$ cat config.mk
export PLATFORM = ihp-sg13g2
export DESIGN_NAME = mil1553_tx_sched
export DESIGN_NICKNAME = d
export VERILOG_FILES = /design/src/rtl/mil1553_sched_pkg.sv /design/src/rtl/mil1553_rr_arb.sv /design/src/rtl/mil1553_tx_sched.sv
export SDC_FILE = /design/constraint.sdc
export NUM_CORES = 1
export LEC_CHECK = 0
export BUFFER_PORTS_ARGS = -buffer_cell sg13g2_buf_2
export CELL_PAD_IN_SITES_DETAIL_PLACEMENT = 1
export CELL_PAD_IN_SITES_GLOBAL_PLACEMENT = 1
export CORE_ASPECT_RATIO = 0.9
export CORE_MARGIN = 20
export CORE_UTILIZATION = 45
export CTS_CLUSTER_SIZE = 8
export DETAILED_ROUTE_END_ITERATION = 8
export PLACE_DENSITY = 0.84
export SKIP_LAST_GASP = 1
export SLEW_MARGIN = 20
export SYNTH_ARGS = -nofsm -noshare
export SYNTH_HDL_FRONTEND = slang
export SYNTH_SLANG_ARGS = --single-unit
$ cat constraint.sdc
create_clock -name aclk -period 2 [get_ports aclk]
set_clock_uncertainty 0.05 [all_clocks]
set_input_delay 0.3 -clock aclk [delete_from_list [all_inputs] [get_ports aclk]]
set_output_delay 0.3 -clock aclk [all_outputs]
set_load 0.01 [all_outputs]
$ cat src/rtl/mil1553_sched_pkg.sv
// Shared types for the 1553 transmit scheduler: FSM states, word fields,
// requester count and default message length limit.
package mil1553_sched_pkg;
  localparam int NUM_REQ   = 2;
  localparam int DAT_W     = 16;
  localparam int SYNC_W    = 1;
  localparam int MAX_WORDS = 33;

  typedef enum logic [1:0] {IDLE, XFER, GAP} state_e;

  typedef struct packed {
    logic [DAT_W-1:0]  dat;
    logic [SYNC_W-1:0] cmd;
    logic              last;
  } word_t;
endpackage

$ cat src/rtl/mil1553_rr_arb.sv
// Two-way round-robin arbiter. Grant is registered on ld and held until clr;
// last_srv remembers the previous owner to break ties.
module mil1553_rr_arb
  import mil1553_sched_pkg::*;
(
  input  logic               aclk,
  input  logic               arstn,
  input  logic [NUM_REQ-1:0] req,
  input  logic               ld,
  input  logic               clr,
  output logic [NUM_REQ-1:0] grant
);
  logic               last_srv;
  logic [NUM_REQ-1:0] win;

  // On a tie the requester not served last wins
  always_comb begin
    win = '0;
    if (req[0] && (!req[1] || last_srv)) win = 2'b01;
    else if (req[1])                     win = 2'b10;
  end

  always_ff @(posedge aclk) begin
    if (!arstn) begin
      grant    <= '0;
      last_srv <= 1'b1;
    end else if (ld && |req) begin
      grant    <= win;
      last_srv <= win[1];
    end else if (clr) begin
      grant    <= '0;
    end
  end
endmodule

$ cat src/rtl/mil1553_tx_sched.sv
// Message-level scheduler sharing the 1553 transmit encoder between two
// word sources, with length limit, stall abort and inter-message gap.
module mil1553_tx_sched
  import mil1553_sched_pkg::*;
#(
  parameter int msg_gap_cycles = 200,
  parameter int stall_cycles   = 50,
  parameter int max_words      = MAX_WORDS
) (
  input  logic                          aclk,
  input  logic                          arstn,
  input  logic [NUM_REQ-1:0][DAT_W-1:0] s_dat,
  input  logic [NUM_REQ-1:0]            s_cmd,
  input  logic [NUM_REQ-1:0]            s_last,
  input  logic [NUM_REQ-1:0]            s_valid,
  output logic [NUM_REQ-1:0]            s_ready,
  output logic [DAT_W-1:0]              m_dat,
  output logic                          m_cmd,
  output logic                          m_last,
  output logic                          m_valid,
  input  logic                          m_ready,
  output logic [NUM_REQ-1:0]            grant,
  output logic                          busy,
  output logic                          err_stall,
  output logic                          err_len
);
  localparam int WC_W = $clog2(max_words + 1);
  localparam int SC_W = $clog2(stall_cycles + 1);
  localparam int GC_W = $clog2(msg_gap_cycles + 1);

  state_e             state;
  logic [WC_W-1:0]    wcnt;
  logic [SC_W-1:0]    scnt;
  logic [GC_W-1:0]    gcnt;
  logic [NUM_REQ-1:0] hs_vec;
  logic               ld_ok, hs, len_hit, stall_hit, gap_hit, xfer_end;
  word_t              sel;
  logic               sel_valid;

  assign ld_ok = ~m_valid | m_ready;

  genvar i;
  for (i = 0; i < NUM_REQ; i++) begin : g_req
    assign s_ready[i] = (state == XFER) & grant[i] & ld_ok;
    assign hs_vec[i]  = s_valid[i] & s_ready[i];
  end

  always_comb begin
    sel       = '0;
    sel_valid = 1'b0;
    for (int r = 0; r < NUM_REQ; r++) begin
      if (grant[r]) begin
        sel       = '{dat: s_dat[r], cmd: s_cmd[r], last: s_last[r]};
        sel_valid = s_valid[r];
      end
    end
  end

  assign hs        = |hs_vec;
  // wcnt counts words already taken, so this handshake is the max_words-th
  assign len_hit   = (wcnt == WC_W'(max_words - 1));
  assign stall_hit = !sel_valid && (wcnt != '0) && (scnt == SC_W'(stall_cycles - 1));
  assign gap_hit   = !m_valid && (gcnt == GC_W'(msg_gap_cycles - 1));
  assign xfer_end  = hs ? (sel.last | len_hit) : stall_hit;
  assign busy      = (state != IDLE);

  mil1553_rr_arb u_arb (
    .aclk  (aclk),
    .arstn (arstn),
    .req   (s_valid),
    .ld    (state == IDLE),
    .clr   ((state == XFER) && xfer_end),
    .grant (grant)
  );

  always_ff @(posedge aclk) begin
    if (!arstn) begin
      state     <= IDLE;
      wcnt      <= '0;
      scnt      <= '0;
      gcnt      <= '0;
      m_dat     <= '0;
      m_cmd     <= 1'b0;
      m_last    <= 1'b0;
      m_valid   <= 1'b0;
      err_stall <= 1'b0;
      err_len   <= 1'b0;
    end else begin
      err_stall <= 1'b0;
      err_len   <= 1'b0;

      if (hs) begin
        m_dat   <= sel.dat;
        m_cmd   <= sel.cmd;
        m_last  <= sel.last | len_hit;
        m_valid <= 1'b1;
      end else if (m_ready) begin
        m_valid <= 1'b0;
      end

      case (state)
        IDLE: begin
          wcnt <= '0;
          scnt <= '0;
          gcnt <= '0;
          if (|s_valid) state <= XFER;
        end
        XFER: begin
          if (hs) begin
            wcnt <= wcnt + WC_W'(1);
            scnt <= '0;
          end else if (!sel_valid && (wcnt != '0)) begin
            scnt <= scnt + SC_W'(1);
          end
          if (xfer_end) begin
            state     <= GAP;
            gcnt      <= '0;
            err_len   <= hs & len_hit & ~sel.last;
            err_stall <= ~hs;
          end
        end
        GAP: begin
          // Gap is timed from the last word leaving the output register
          if (!m_valid) begin
            gcnt <= gcnt + GC_W'(1);
            if (gap_hit) state <= IDLE;
          end
        end
        default: state <= IDLE;
      endcase
    end
  end
endmodule

==> results of run 1 <==
[worst reg2reg max path, stage by stage (launching register included)]
cell and delay (ns):
sg13g2_dfrbpq_1 0.23, sg13g2_nor4_1 0.26, sg13g2_a221oi_1 0.15, sg13g2_nand4_1 0.10, sg13g2_nand3_1 0.35, sg13g2_o21ai_1 0.17
[sequential cells by signal, summed over array words and instances, names as in the netlist]
signal / flops
u_arb.grant: 2
m_last: 1
wcnt: 6
err_len: 1
u_arb.last_srv: 1
m_cmd: 1
scnt: 6
state: 2
err_stall: 1
m_valid: 1
m_dat: 16
gcnt: 8
[cell type report]
cell class / count / area [µm²] / area share [%]
multi-input combinational: 211 / 2063 / 36.65
timing repair buffer: 89 / 765.7 / 13.60
inverter: 13 / 70.76 / 1.257
tie: 46 / 333.8 / 5.932
sequential: 46 / 2253 / 40.04
clock buffer: 9 / 130.6 / 2.321
clock inverter: 2 / 10.89 / 0.1934
[cell families after synthesis]
logic type      Yosys count
compound gates           62
xor+xnor                  2
buf+inv                  35
flops                    46
mux                       4
other cells               1
simple gates            143
[stage by stage]
step                      power, mW  instance area (µm²)  hold slack, ns
after floorplan               1.436                 4973          0.2404
after global placement        1.510                 5487          0.2505
after detailed placement      1.521                 5487          0.2598
after CTS                     1.893                 5628          0.2106
after global routing          1.947                 5628          0.2066
final                         1.882                 5628          0.2276
[metal layers]
| layer | track usage (%) | vias to the layer above |
|---|---|---|
| Metal1 | - | 1283 |
| Metal2 | 20.62 | 1090 |
| Metal3 | 12.10 | 36 |
| Metal4 | 0.3110 | 0 |
| Metal5 | 0 | - |
[synthesized netlist by cell type (all sizes together)]
| master | n |
|---|---|
| a21o | 8 |
| a21oi | 9 |
| a221oi | 19 |
| a22oi | 5 |
| and2 | 5 |
| and3 | 1 |
| and4 | 1 |
| buf | 22 |
| dfrbpq | 46 |
| inv | 13 |
| mux2 | 4 |
| nand2 | 26 |
| nand2b | 6 |
| nand3 | 18 |
| nand3b | 2 |
| nand4 | 7 |
| nor2 | 32 |
| nor2b | 5 |
| nor3 | 28 |
| nor4 | 6 |
| o21ai | 21 |
| or2 | 4 |
| or3 | 2 |
| tiehi | 1 |
| xor2 | 2 |
[how the worst max path moves through the flow]
stage | endpoint | slack (ns)
finish | gcnt[0] | 0.54
global route | gcnt[6] | 0.40
CTS | gcnt[1] | 0.50
detailed placement | gcnt[1] | 0.43
global placement | m_dat[3] | 0.53
floorplan | gcnt[0] | 0.82
[power groups by stage]
stage	clock (mW)	sequential, mW	combinational [mW]
floorplan	0	1.32	0.118
global placement	0	1.32	0.194
detailed placement	0	1.32	0.203
CTS	0.389	1.30	0.204
global route	0.416	1.30	0.230
finish	0.377	1.30	0.205
==> metrics.md, run 1 <==
| Metric | Value |
|---|---|
| Buf/Inv on CP | 0 |
| Synthesized area per cell | 15.86 µm² |
| Post-layout instance count excluding filler cells | 416 |
| Main combinational cell family by area after synthesis | simple AND/OR/NAND/NOR gates |
| Commonest non-fill, non-tap cell in the layout | sg13g2_buf_2 |
| Worst setup path class | reg -> reg |
| Number of design-rule violations left by the first detailed-router iteration | 130 |
| Total Metal4 wirelength after detailed routing | 230 µm |
| Data arrival time of the worst path | 1.49 ns |
| Most area-hungry cell type in the Yosys netlist | sg13g2_dfrbpq_1 |
| Portion of total power attributed to combinational logic | 10.9% |
| Share of the clock period used by the worst path | 72.86% |
| Part of the Yosys area used for sequential elements | 48.50% |
| XOR/XNOR Fraction of Synth Area | 0.6248% |
| Worst-Margin Slew | 0.3997 ns |
| Delay of the slowest cell on the worst path | 0.35 ns |
| Sum of Metal3 wire segment lengths after detailed routing | 4738 µm |
| Result of the run | finished, final reports clean |
| Internal | 1.530 mW |
| LEAKAGE | 232.2 nW |
| Insertion delay of the later-clocked pin in the worst-skew pair | 0.23 ns |
| Critical path's top delay family | simple AND/OR/NAND/NOR gates |
| Minimum setup slack after placement | 0.4341 ns |
| CTS-repair resized insts | 0 |
| Count of max-cap constraint violations | 0 |
| Count of port buffers added during placement | 66 |
| Final WS setup | 0.5428 ns |
| Synthesis-to-layout area growth | 21.12% |
| Top area cells in the synthesized netlist | sg13g2_dfrbpq_1 (48%), sg13g2_a221oi_1 (5.9%), sg13g2_nor3_1 (5.3%) |
| Post-synthesis share of cell area spent on and, or, nand and nor gates | 27.02% |
| Register bit total from synthesis | 46 |
| Worst setup slack for register-to-register paths | 0.54 ns |
| Setup-violating endpoint count in the final report | 0 |
| Die outline area | 20070 µm² |
| Vertical die dimension | 136.4 µm |
| Remaining global-route overflow | 0 |
| Max Used Layer | Metal4 |
| Inserted Diodes | 0 |
| Switching power summed over all nets | 0.3525 mW |
| Via-to-Cell Ratio | 5.791 |
| Master cell of the clock root buffer | sg13g2_buf_4 |
| Number of top-level design ports | 67 |
| Maximum number of pins on one net before global-route repair | 9 |
| Global-route wire length before repair | 17600 µm |
| Commonest cells after routing, fill and taps aside | sg13g2_buf_2 (66), sg13g2_dfrbpq_1 (46), sg13g2_tiehi (46) |
| Metal2 wire length | 6182 µm |
| Relative contribution of sequential cells to total power | 69.1% |
| Start point of the worst hold path | s_valid[1] |
| Number of remaining DRC errors | 0 |
| Post-detailed-placement half-perimeter wirelength | 8957 µm |
| Startpoint of the worst setup timing path | wcnt[1] |
| Worst-path cell with the longest stage delay | sg13g2_nand3_1 |
| Number of clock sinks | 46 |
| Post-DR wirelength/cell | 26.80 µm |
| Worst Hold Class | in -> reg |
| Critical register-to-register path endpoint | gcnt[0] |
| Tap cell instance count | 0 |
| Clock share of power | 20.0% |
| Max Fclk | 686.2 MHz |
| Cell row count | 24 |
| Number of max-fanout violations in the final report | 0 |
| Cell Count Post-Placement | 405 |
| Die width | 147.1 µm |
| Iteration count of the initial detailed-routing pass | 4 |
| Share of cells above drive strength 1 | 18.99% |
| Number of nets in the layout | 457 |
| Clock transition at the registers of the reported paths | 0.05 ns |
| Post-CTS setup-driven buffer insertion count | 0 |
| Number of global-route vias before repair | 2638 |
| Max Slew Vio Count | 0 |
| Fraction of synthesized cell area taken by the top area cell type | 48.50% |
| Final core utilization | 58.22% |
| Number of H-tree levels | 3 |
| Sw Share | 18.73% |
| Filler Cells Inserted | 686 |
| Power per cell area | 334.5 nW/µm² |
| Category of the worst setup path launch point | flop |
| Kind of end point of the critical path | flop |
| R2r startpoint | wcnt[1] |
| Final number of hold-violating endpoints | 0 |
| Hold buffer count at CTS | 0 |
| Worst slew margin | 84.06% |
| Total negative slack for setup checks | 0 ns |
| Required time of the critical path | 2.04 ns |
| Endpoint of the worst hold-timing path | u_arb.grant[1] |
| Count of cells along the worst hold path | 3 |
| Compound-Gate Fraction of Synth Area | 15.19% |
| Antenna violations before repair | 0 |
| Largest buffer count on any clock path | 2 |
| Total wirelength of the detailed-routed design | 11150 µm |
| Core area | 9667 µm² |
| Overall via count from detail_route | 2409 |
| Depth of the critical timing path with buffers and inverters included | 5 |
| Number of buffers created by CTS | 9 |
| Count of synthesis-stage warnings from yosys | 1 |
| R2R cell count | 5 |
| Detail Route Antenna Nets | 0 |
| Number of unique standard cell types used by synthesis | 32 |
| Routability cong. | 0.5347 |
| Cell chain of the critical path | nor4_1 > a221oi_1 > nand4_1 > nand3_1 > o21ai_1 |
| GRT Util Overall | 7.946% |
| Starting density of the core | 48.07% |
| Fraction of synthesized area in multiplexers | 1.562% |
| Setup repair after global routing missed its margin | false |
| VDD IR-drop max | 2.829 mV |
| Total standard cell area after synthesis | 4647 µm² |
| CTS tree | built |
| Crit Path Max Fanout | 8 |
| Cell count after synthesis | 293 |
| Clock period minus final worst setup slack | 1.457 ns |
No activity file was read; power rests on OpenSTA's default activity.
==> inputs of run 2 (changes only) <==
--- a/config.mk
+++ b/config.mk
@@ -10,10 +10,10 @@
 export CELL_PAD_IN_SITES_GLOBAL_PLACEMENT = 1
 export CORE_ASPECT_RATIO = 0.9
 export CORE_MARGIN = 20
-export CORE_UTILIZATION = 45
+export CORE_UTILIZATION = 42
 export CTS_CLUSTER_SIZE = 8
 export DETAILED_ROUTE_END_ITERATION = 8
-export PLACE_DENSITY = 0.84
+export PLACE_DENSITY = 0.79
 export SKIP_LAST_GASP = 1
 export SLEW_MARGIN = 20
 export SYNTH_ARGS = -nofsm -noshare
==> constraint.sdc (replaced) <==
create_clock -name aclk -period 1.4 [get_ports aclk]
set_clock_uncertainty 0.05 [all_clocks]
set_input_delay 0.21 -clock aclk [delete_from_list [all_inputs] [get_ports aclk]]
set_output_delay 0.21 -clock aclk [all_outputs]
set_load 0.01 [all_outputs]
==> metrics.md, run 2 (same netlist as run 1, synthesis figures left out) <==
| Metric | Value |
|---|---|
| Result of the run | finished, final reports clean |
| Critical path's top delay family | simple AND/OR/NAND/NOR gates |
| Hold buffer count at CTS | 0 (unchanged) |
| Required time of the critical path | 1.44 ns (-0.60 ns) |
| VDD IR-drop max | 4.409 mV (+56%) |
| Insertion delay of the later-clocked pin in the worst-skew pair | 0.24 ns (about the same) |
| Maximum number of pins on one net before global-route repair | 9 (unchanged) |
| Minimum setup slack after placement | -0.03157 ns (-0.4656 ns) |
| LEAKAGE | 264.1 nW (+14%) |
| Kind of end point of the critical path | flop |
| Inserted Diodes | 0 (unchanged) |
| Count of max-cap constraint violations | 0 (unchanged) |
| Clock period minus final worst setup slack | 1.291 ns (-0.1661 ns) |
| Share of the clock period used by the worst path | 92.22% (+19 points) |
| Startpoint of the worst setup timing path | wcnt[0] |
| Cell row count | 25 (+4.2%) |
| Crit Path Max Fanout | 8 (unchanged) |
| Count of port buffers added during placement | 66 (unchanged) |
| Via-to-Cell Ratio | 5.725 (-1.1%) |
| Category of the worst setup path launch point | flop |
| Number of clock sinks | 46 (unchanged) |
| Starting density of the core | 44.54% (-3.5 points) |
| Worst-Margin Slew | 0.2786 ns (-0.1212 ns) |
| CTS tree | built |
| Global-route wire length before repair | 17540 µm (-0.32%) |
| Commonest cells after routing, fill and taps aside | sg13g2_buf_2 (67), sg13g2_tiehi (46), sg13g2_dfrbpq_1 (45) |
| Routability cong. | 0.5473 (+2.4%) |
| Detail Route Antenna Nets | 0 (unchanged) |
| Power after layout | 2.705 mW (+44%) |
| Remaining global-route overflow | 0 (unchanged) |
| Largest registers | m_dat x16, gcnt x8 |
| Delay of the slowest cell on the worst path | 0.26 ns (-0.09 ns) |
| Core area | 10430 µm² (+7.9%) |
| Master cell of the clock root buffer | sg13g2_buf_4 |
| Final core utilization | 55.84% (-2.4 points) |
| GRT Util Overall | 7.410% (-0.54 points) |
| Biggest register | m_dat |
| Buf/Inv on CP | 1 (+1) |
| Tap cell instance count | 0 (unchanged) |
| Number of top-level design ports | 67 (unchanged) |
| Depth of the critical timing path with buffers and inverters included | 6 (+1) |
| R2r startpoint | wcnt[0] |
| Critical register-to-register path endpoint | state[1] |
| Metal2 wire length | 6050 µm (-2.1%) |
| Setup-violating endpoint count in the final report | 0 (unchanged) |
| Antenna violations before repair | 0 (unchanged) |
| Total negative slack for setup checks | 0 ns (unchanged) |
| Largest buffer count on any clock path | 2 (unchanged) |
| Setup repair after global routing missed its margin | false |
| Worst slew margin | 88.89% (+4.8 points) |
| Cell chain of the critical path | nor2_1 > a221oi_1 > buf_2 > nand3_1 > and2_1 > o21ai_1 |
| Data arrival time of the worst path | 1.33 ns (-0.16 ns) |
| Synthesis-to-layout area growth | 25.38% |
| Die width | 150.9 µm (+2.6%) |
| Total wirelength of the detailed-routed design | 11010 µm (-1.2%) |
| Setup crit end | state[1] |
| Post-DR wirelength/cell | 25.49 µm (-4.9%) |
| Number of max-fanout violations in the final report | 0 (unchanged) |
| Worst Hold Class | in -> reg |
| Max Used Layer | Metal4 |
| Share of cells above drive strength 1 | 20.37% (+1.4 points) |
| Filler Cells Inserted | 764 (+11%) |
| Power per cell area | 464.3 nW/µm² (+39%) |
| Commonest non-fill, non-tap cell in the layout | sg13g2_buf_2 |
| Number of nets in the layout | 473 (+3.5%) |
| Iteration count of the initial detailed-routing pass | 4 (unchanged) |
| R2R cell count | 6 (+1) |
| Worst setup slack for register-to-register paths | 0.11 ns (-0.43 ns) |
| Clock transition at the registers of the reported paths | 0.05 ns (about the same) |
| Total Metal4 wirelength after detailed routing | 241 µm (+4.8%) |
| Number of flip-flops in the largest register | 16 (unchanged) |
| Number of design-rule violations left by the first detailed-router iteration | 141 (+8.5%) |
| Number of H-tree levels | 3 (unchanged) |
| Worst setup path class | reg -> reg |
| Number of global-route vias before repair | 2640 (+0.076%) |
| Number of buffers created by CTS | 9 (unchanged) |
| Final WS setup | 0.1089 ns (-0.4339 ns) |
| Worst-path cell with the longest stage delay | sg13g2_dfrbpq_1 |
| Max Fclk | 774.5 MHz (+13%) |
| Final number of hold-violating endpoints | 0 (unchanged) |
| Number of remaining DRC errors | 0 (unchanged) |
| Overall via count from detail_route | 2473 (+2.7%) |
| Max Slew Vio Count | 0 (unchanged) |
| Post-detailed-placement half-perimeter wirelength | 8898 µm (-0.66%) |
| Vertical die dimension | 139.8 µm (+2.5%) |
| Die outline area | 21090 µm² (+5.1%) |
| Sum of Metal3 wire segment lengths after detailed routing | 4721 µm (-0.36%) |
-- run 2: cell count changes in the layout (fill, tap and decap cells not counted), sizes merged --
cell,previous run,this run
buf,98,114
-- run 2: routing by layer --
layer	vias to the layer above	track usage, %
Metal1	1318	-
Metal2	1116	18.35
Metal3	39	11.73
Metal4	0	0.2366
Metal5	-	0
-- run 2: worst min-delay path by stage --
stage,from,endpoint,slack [ns],cells after the start
after floorplan,wcnt[5],err_len,0.24,2
after global placement,m_dat[13],m_dat[13],0.25,2
after detailed placement,m_dat[4],m_dat[4],0.26,2
after CTS,s_valid[1],u_arb.grant[1],0.12,3
after global routing,s_valid[1],u_arb.grant[1],0.13,3
final,s_valid[1],u_arb.grant[1],0.14,3
-- run 2: stage by stage --
step / std cells / area (µm²) / hold WS [ns]
2_1_floorplan: 338 / 4973 / 0.2404
3_3_place_gp: 418 / 5614 / 0.2510
3_5_place_dp: 418 / 5614 / 0.2558
4_1_cts: 430 / 5770 / 0.1209
5_1_grt: 432 / 5826 / 0.1254
6_report: 432 / 5826 / 0.1383
-- run 2: repair_timing --
item                                    in CTS  in global routing
pin swaps                                    1                  2
resized for setup                            0                  4
setup buffers                                1                  2
endpoints found under the setup margin       7                 15
-- run 2: cell type report --
type / instances / area [µm²] / share of cell area [%]
Clock buffer: 9 / 130.6 / 2.242
Multi-Input combinational cell: 211 / 2077 / 35.66
Tie cell: 46 / 333.8 / 5.730
Sequential cell: 46 / 2255 / 38.71
Timing Repair Buffer: 105 / 947.1 / 16.26
Inverter: 13 / 70.76 / 1.215
Clock inverter: 2 / 10.89 / 0.1869
-- run 2: power breakdown --
part	total, mW	switching [mW]	internal [mW]
Combinational	0.306	0.180	0.126
Clock	0.541	0.300	0.241
Sequential	1.86	0.0232	1.83
Total	2.70	0.503	2.20
-- run 2: worst reg2reg max path: stages (launching register included) --
cell and delay, ns:
sg13g2_dfrbpq_1 0.26, sg13g2_nor2_1 0.08, sg13g2_a221oi_1 0.20, sg13g2_buf_2 0.17
sg13g2_nand3_1 0.14, sg13g2_and2_1 0.13, sg13g2_o21ai_1 0.13
==> inputs of run 3 (changes only) <==
--- a/config.mk
+++ b/config.mk
@@ -5,12 +5,13 @@
 export SDC_FILE = /design/constraint.sdc
 export NUM_CORES = 1
 export LEC_CHECK = 0
+export ABC_AREA = 1
 export BUFFER_PORTS_ARGS = -buffer_cell sg13g2_buf_2
 export CELL_PAD_IN_SITES_DETAIL_PLACEMENT = 1
 export CELL_PAD_IN_SITES_GLOBAL_PLACEMENT = 1
 export CORE_ASPECT_RATIO = 0.9
 export CORE_MARGIN = 20
-export CORE_UTILIZATION = 42
+export CORE_UTILIZATION = 41
 export CTS_CLUSTER_SIZE = 8
 export DETAILED_ROUTE_END_ITERATION = 8
 export PLACE_DENSITY = 0.79
==> metrics.md, run 3 <==
| Metric | Value |
|---|---|
| Critical path's top delay family | simple AND/OR/NAND/NOR gates |
| Worst-path cell with the longest stage delay | sg13g2_dfrbpq_1 |
| CTS tree | built |
| Power after layout | 2.689 mW (-0.58%) |
| Total wirelength of the detailed-routed design | 10610 µm (-3.6%) |
| Top area cells in the synthesized netlist | sg13g2_dfrbpq_1 (51%), sg13g2_a21oi_1 (9.6%), sg13g2_o21ai_1 (6.1%) |
| Number of H-tree levels | 3 (unchanged) |
| Kind of end point of the critical path | flop |
| Clock period minus final worst setup slack | 1.326 ns (+0.03448 ns) |
| Worst slew margin | 89.92% (+1.0 points) |
| Setup repair after global routing missed its margin | true |
| Number of remaining DRC errors | 0 (unchanged) |
| Overall via count from detail_route | 2414 (-2.4%) |
| Cell chain of the critical path | inv_4 > nand2_2 > nor3_1 > nor2_2 > buf_2 > nand2_1 > nand2_1 > nand2_1 > nand3_1 > a21oi_1 |
| Number of flip-flops in the largest register | 16 (unchanged) |
| Register bit total from synthesis | 46 (unchanged) |
| Standard cell area after detailed placement | 5532 µm² (-1.5%) |
| Post-layout instance area | 5712 µm² (-2.0%) |
| Worst-Margin Slew | 0.2527 ns (-0.02585 ns) |
| Cell Count Post-Placement | 436 (+4.3%) |
| LEAKAGE | 264.6 nW (+0.20%) |
| Core area | 10340 µm² (-0.87%) |
| Most area-hungry cell type in the Yosys netlist | sg13g2_dfrbpq_1 |
| Die outline area | 20810 µm² (-1.3%) |
| Most instantiated library cell after synthesis | sg13g2_a21oi_1 |
| Number of clock sinks | 46 (unchanged) |
| Post-detailed-placement half-perimeter wirelength | 8668 µm (-2.6%) |
| Synthesis-to-layout area growth | 28.28% |
| Category of the worst setup path launch point | flop |
| Setup-violating endpoint count in the final report | 0 (unchanged) |
| Data arrival time of the worst path | 1.39 ns (+0.06 ns) |
| Count of port buffers added during placement | 66 (unchanged) |
| Number of max-fanout violations in the final report | 0 (unchanged) |
| Global-route wire length before repair | 16440 µm (-6.2%) |
| Inserted Diodes | 0 (unchanged) |
| Post-layout instance count excluding filler cells | 449 (+3.9%) |
| Biggest register | m_dat |
| Max Fclk | 754.4 MHz (-2.6%) |
| Post-DR wirelength/cell | 23.64 µm (-7.3%) |
| Antenna violations before repair | 0 (unchanged) |
| Synth cell count leaders | sg13g2_a21oi_1 (47), sg13g2_dfrbpq_1 (46), sg13g2_nand2_1 (36), sg13g2_o21ai_1 (30), sg13g2_nor2_1 (29) |
| Share of cells above drive strength 1 | 21.60% (+1.2 points) |
| Minimum hold slack | 0.1420 ns (+0.003698 ns) |
| Number of top-level design ports | 67 (unchanged) |
| Cell row count | 25 (unchanged) |
| Number of global-route vias before repair | 2608 (-1.2%) |
| Number of nets in the layout | 490 (+3.6%) |
| Commonest register cell after synthesis | sg13g2_dfrbpq_1 |
| Starting density of the core | 43.05% (-1.5 points) |
| Die width | 149.8 µm (-0.68%) |
| GRT Util Overall | 7.127% (-0.28 points) |
| Number of unique standard cell types used by synthesis | 24 (-25%) |
| Part of the Yosys area used for sequential elements | 50.62% (+2.1 points) |
| Final number of hold-violating endpoints | 0 (unchanged) |
| Master cell of the clock root buffer | sg13g2_buf_4 |
| Worst Hold Class | in -> reg |
| Detail Route Antenna Nets | 0 (unchanged) |
| Cell type with the highest occurrence count on the critical path | sg13g2_nand2_1 |
| Crit Path Max Fanout | 6 (-2) |
| Tap cell instance count | 0 (unchanged) |
| Via-to-Cell Ratio | 5.376 (-6.1%) |
| Vertical die dimension | 138.9 µm (-0.66%) |
| Commonest cells after routing, fill and taps aside | sg13g2_buf_2 (72), sg13g2_a21oi_1 (47), sg13g2_tiehi (46) |
| Count of max-cap constraint violations | 0 (unchanged) |
| Share of the clock period used by the worst path | 94.69% (+2.5 points) |
| Total standard cell area after synthesis | 4453 µm² (-4.2%) |
| VDD IR-drop max | 5.977 mV (+36%) |
| Required time of the critical path | 1.46 ns (+0.02 ns) |
| Delay of the slowest cell on the worst path | 0.20 ns (-0.06 ns) |
| Buf/Inv on CP | 2 (+1) |
| Commonest non-fill, non-tap cell in the layout | sg13g2_buf_2 |
| Insertion delay of the later-clocked pin in the worst-skew pair | 0.24 ns (about the same) |
| Fraction of synthesized cell area taken by the top area cell type | 50.62% (+2.1 points) |
| Total negative slack for setup checks | 0 ns (unchanged) |
| Remaining global-route overflow | 0 (unchanged) |
| Synthesized area per cell | 14.69 µm² (-7.3%) |
| Iteration count of the initial detailed-routing pass | 4 (unchanged) |
| Result of the run | finished, final reports clean |
| Worst setup path class | reg -> reg |
| Routability cong. | 0.4783 (-13%) |
| Maximum number of pins on one net before global-route repair | 9 (unchanged) |
| Cell count after synthesis | 303 (+3.4%) |
| Clock transition at the registers of the reported paths | 0.05 ns (about the same) |
| Max Slew Vio Count | 0 (unchanged) |
| Count of synthesis-stage warnings from yosys | 1 (unchanged) |
| Power per cell area | 470.8 nW/µm² (+1.4%) |
| Largest buffer count on any clock path | 2 (unchanged) |
| Number of design-rule violations left by the first detailed-router iteration | 130 (-7.8%) |
| Number of buffers created by CTS | 9 (unchanged) |
| Largest registers | m_dat x16, gcnt x8 |
[run 3: timing repair]
action	4_1_cts	5_1_grt
hold buffers	0	0
resized for setup	0	8
hold endpoints to repair	0	0
setup buffers	0	2
setup endpoints to repair	0	18
[run 3: per-layer routing]
layer | vias up | global-route usage (%) | routed length, µm
Metal1 | 1317 | - | -
Metal5 | - | 0 | 0
Metal2 | 1086 | 18.14 | 6054
Metal4 | 0 | 0 | 46
Metal3 | 11 | 11.10 | 4514
[run 3: layout make-up]
type | instances | area [µm²]
fillers | 765 | 4630
clock buffers | 9 | 130.6
repair buffers | 103 | 894.5
clock inverters | 2 | 10.89
tie cells | 46 | 333.8
multi-input cells | 216 | 1929
flip-flops and latches | 46 | 2255
inverters | 27 | 157.9
[run 3: final timing paths]
kind | from | to | slack, ns | cells after the start
worst min-delay path | s_dat[2] | m_dat[2] | 0.14 | 3
worst max register to register | state[1] | scnt[1] | 0.07 | 10
worst max-delay path | state[1] | scnt[1] | 0.07 | 10
worst min register to register | scnt[5] | scnt[5] | 0.25 | 1
[run 3: where the power goes]
group          switching [mW]  internal [mW]
registers              0.0206           1.83
clock network           0.300          0.241
logic                   0.178          0.118
total                   0.499           2.19
[run 3: metrics by stage]
stage          util (%)  worst slack, ns
3_5_place_dp      53.49        -0.008340
6_report          55.23          0.07439
5_1_grt           55.23         -0.05641
3_3_place_gp      53.49          0.06711
4_1_cts           54.86          0.06759
2_1_floorplan         -           0.1410
[run 3: cell families after synthesis]
group / count (synthesis) / share of synthesized area [%]
simple gates: 119 / 22.33
compound gates: 96 / 20.32
flops: 46 / 50.62
buf+inv: 40 / 6.236
xor+xnor: 1 / 0.3261
other cells: 1 / 0.1630
[run 3: worst min-delay path, cell delays in order]
cell and delay (ns):
sg13g2_buf_2 0.06, sg13g2_a22oi_1 0.07, sg13g2_a21oi_1 0.07
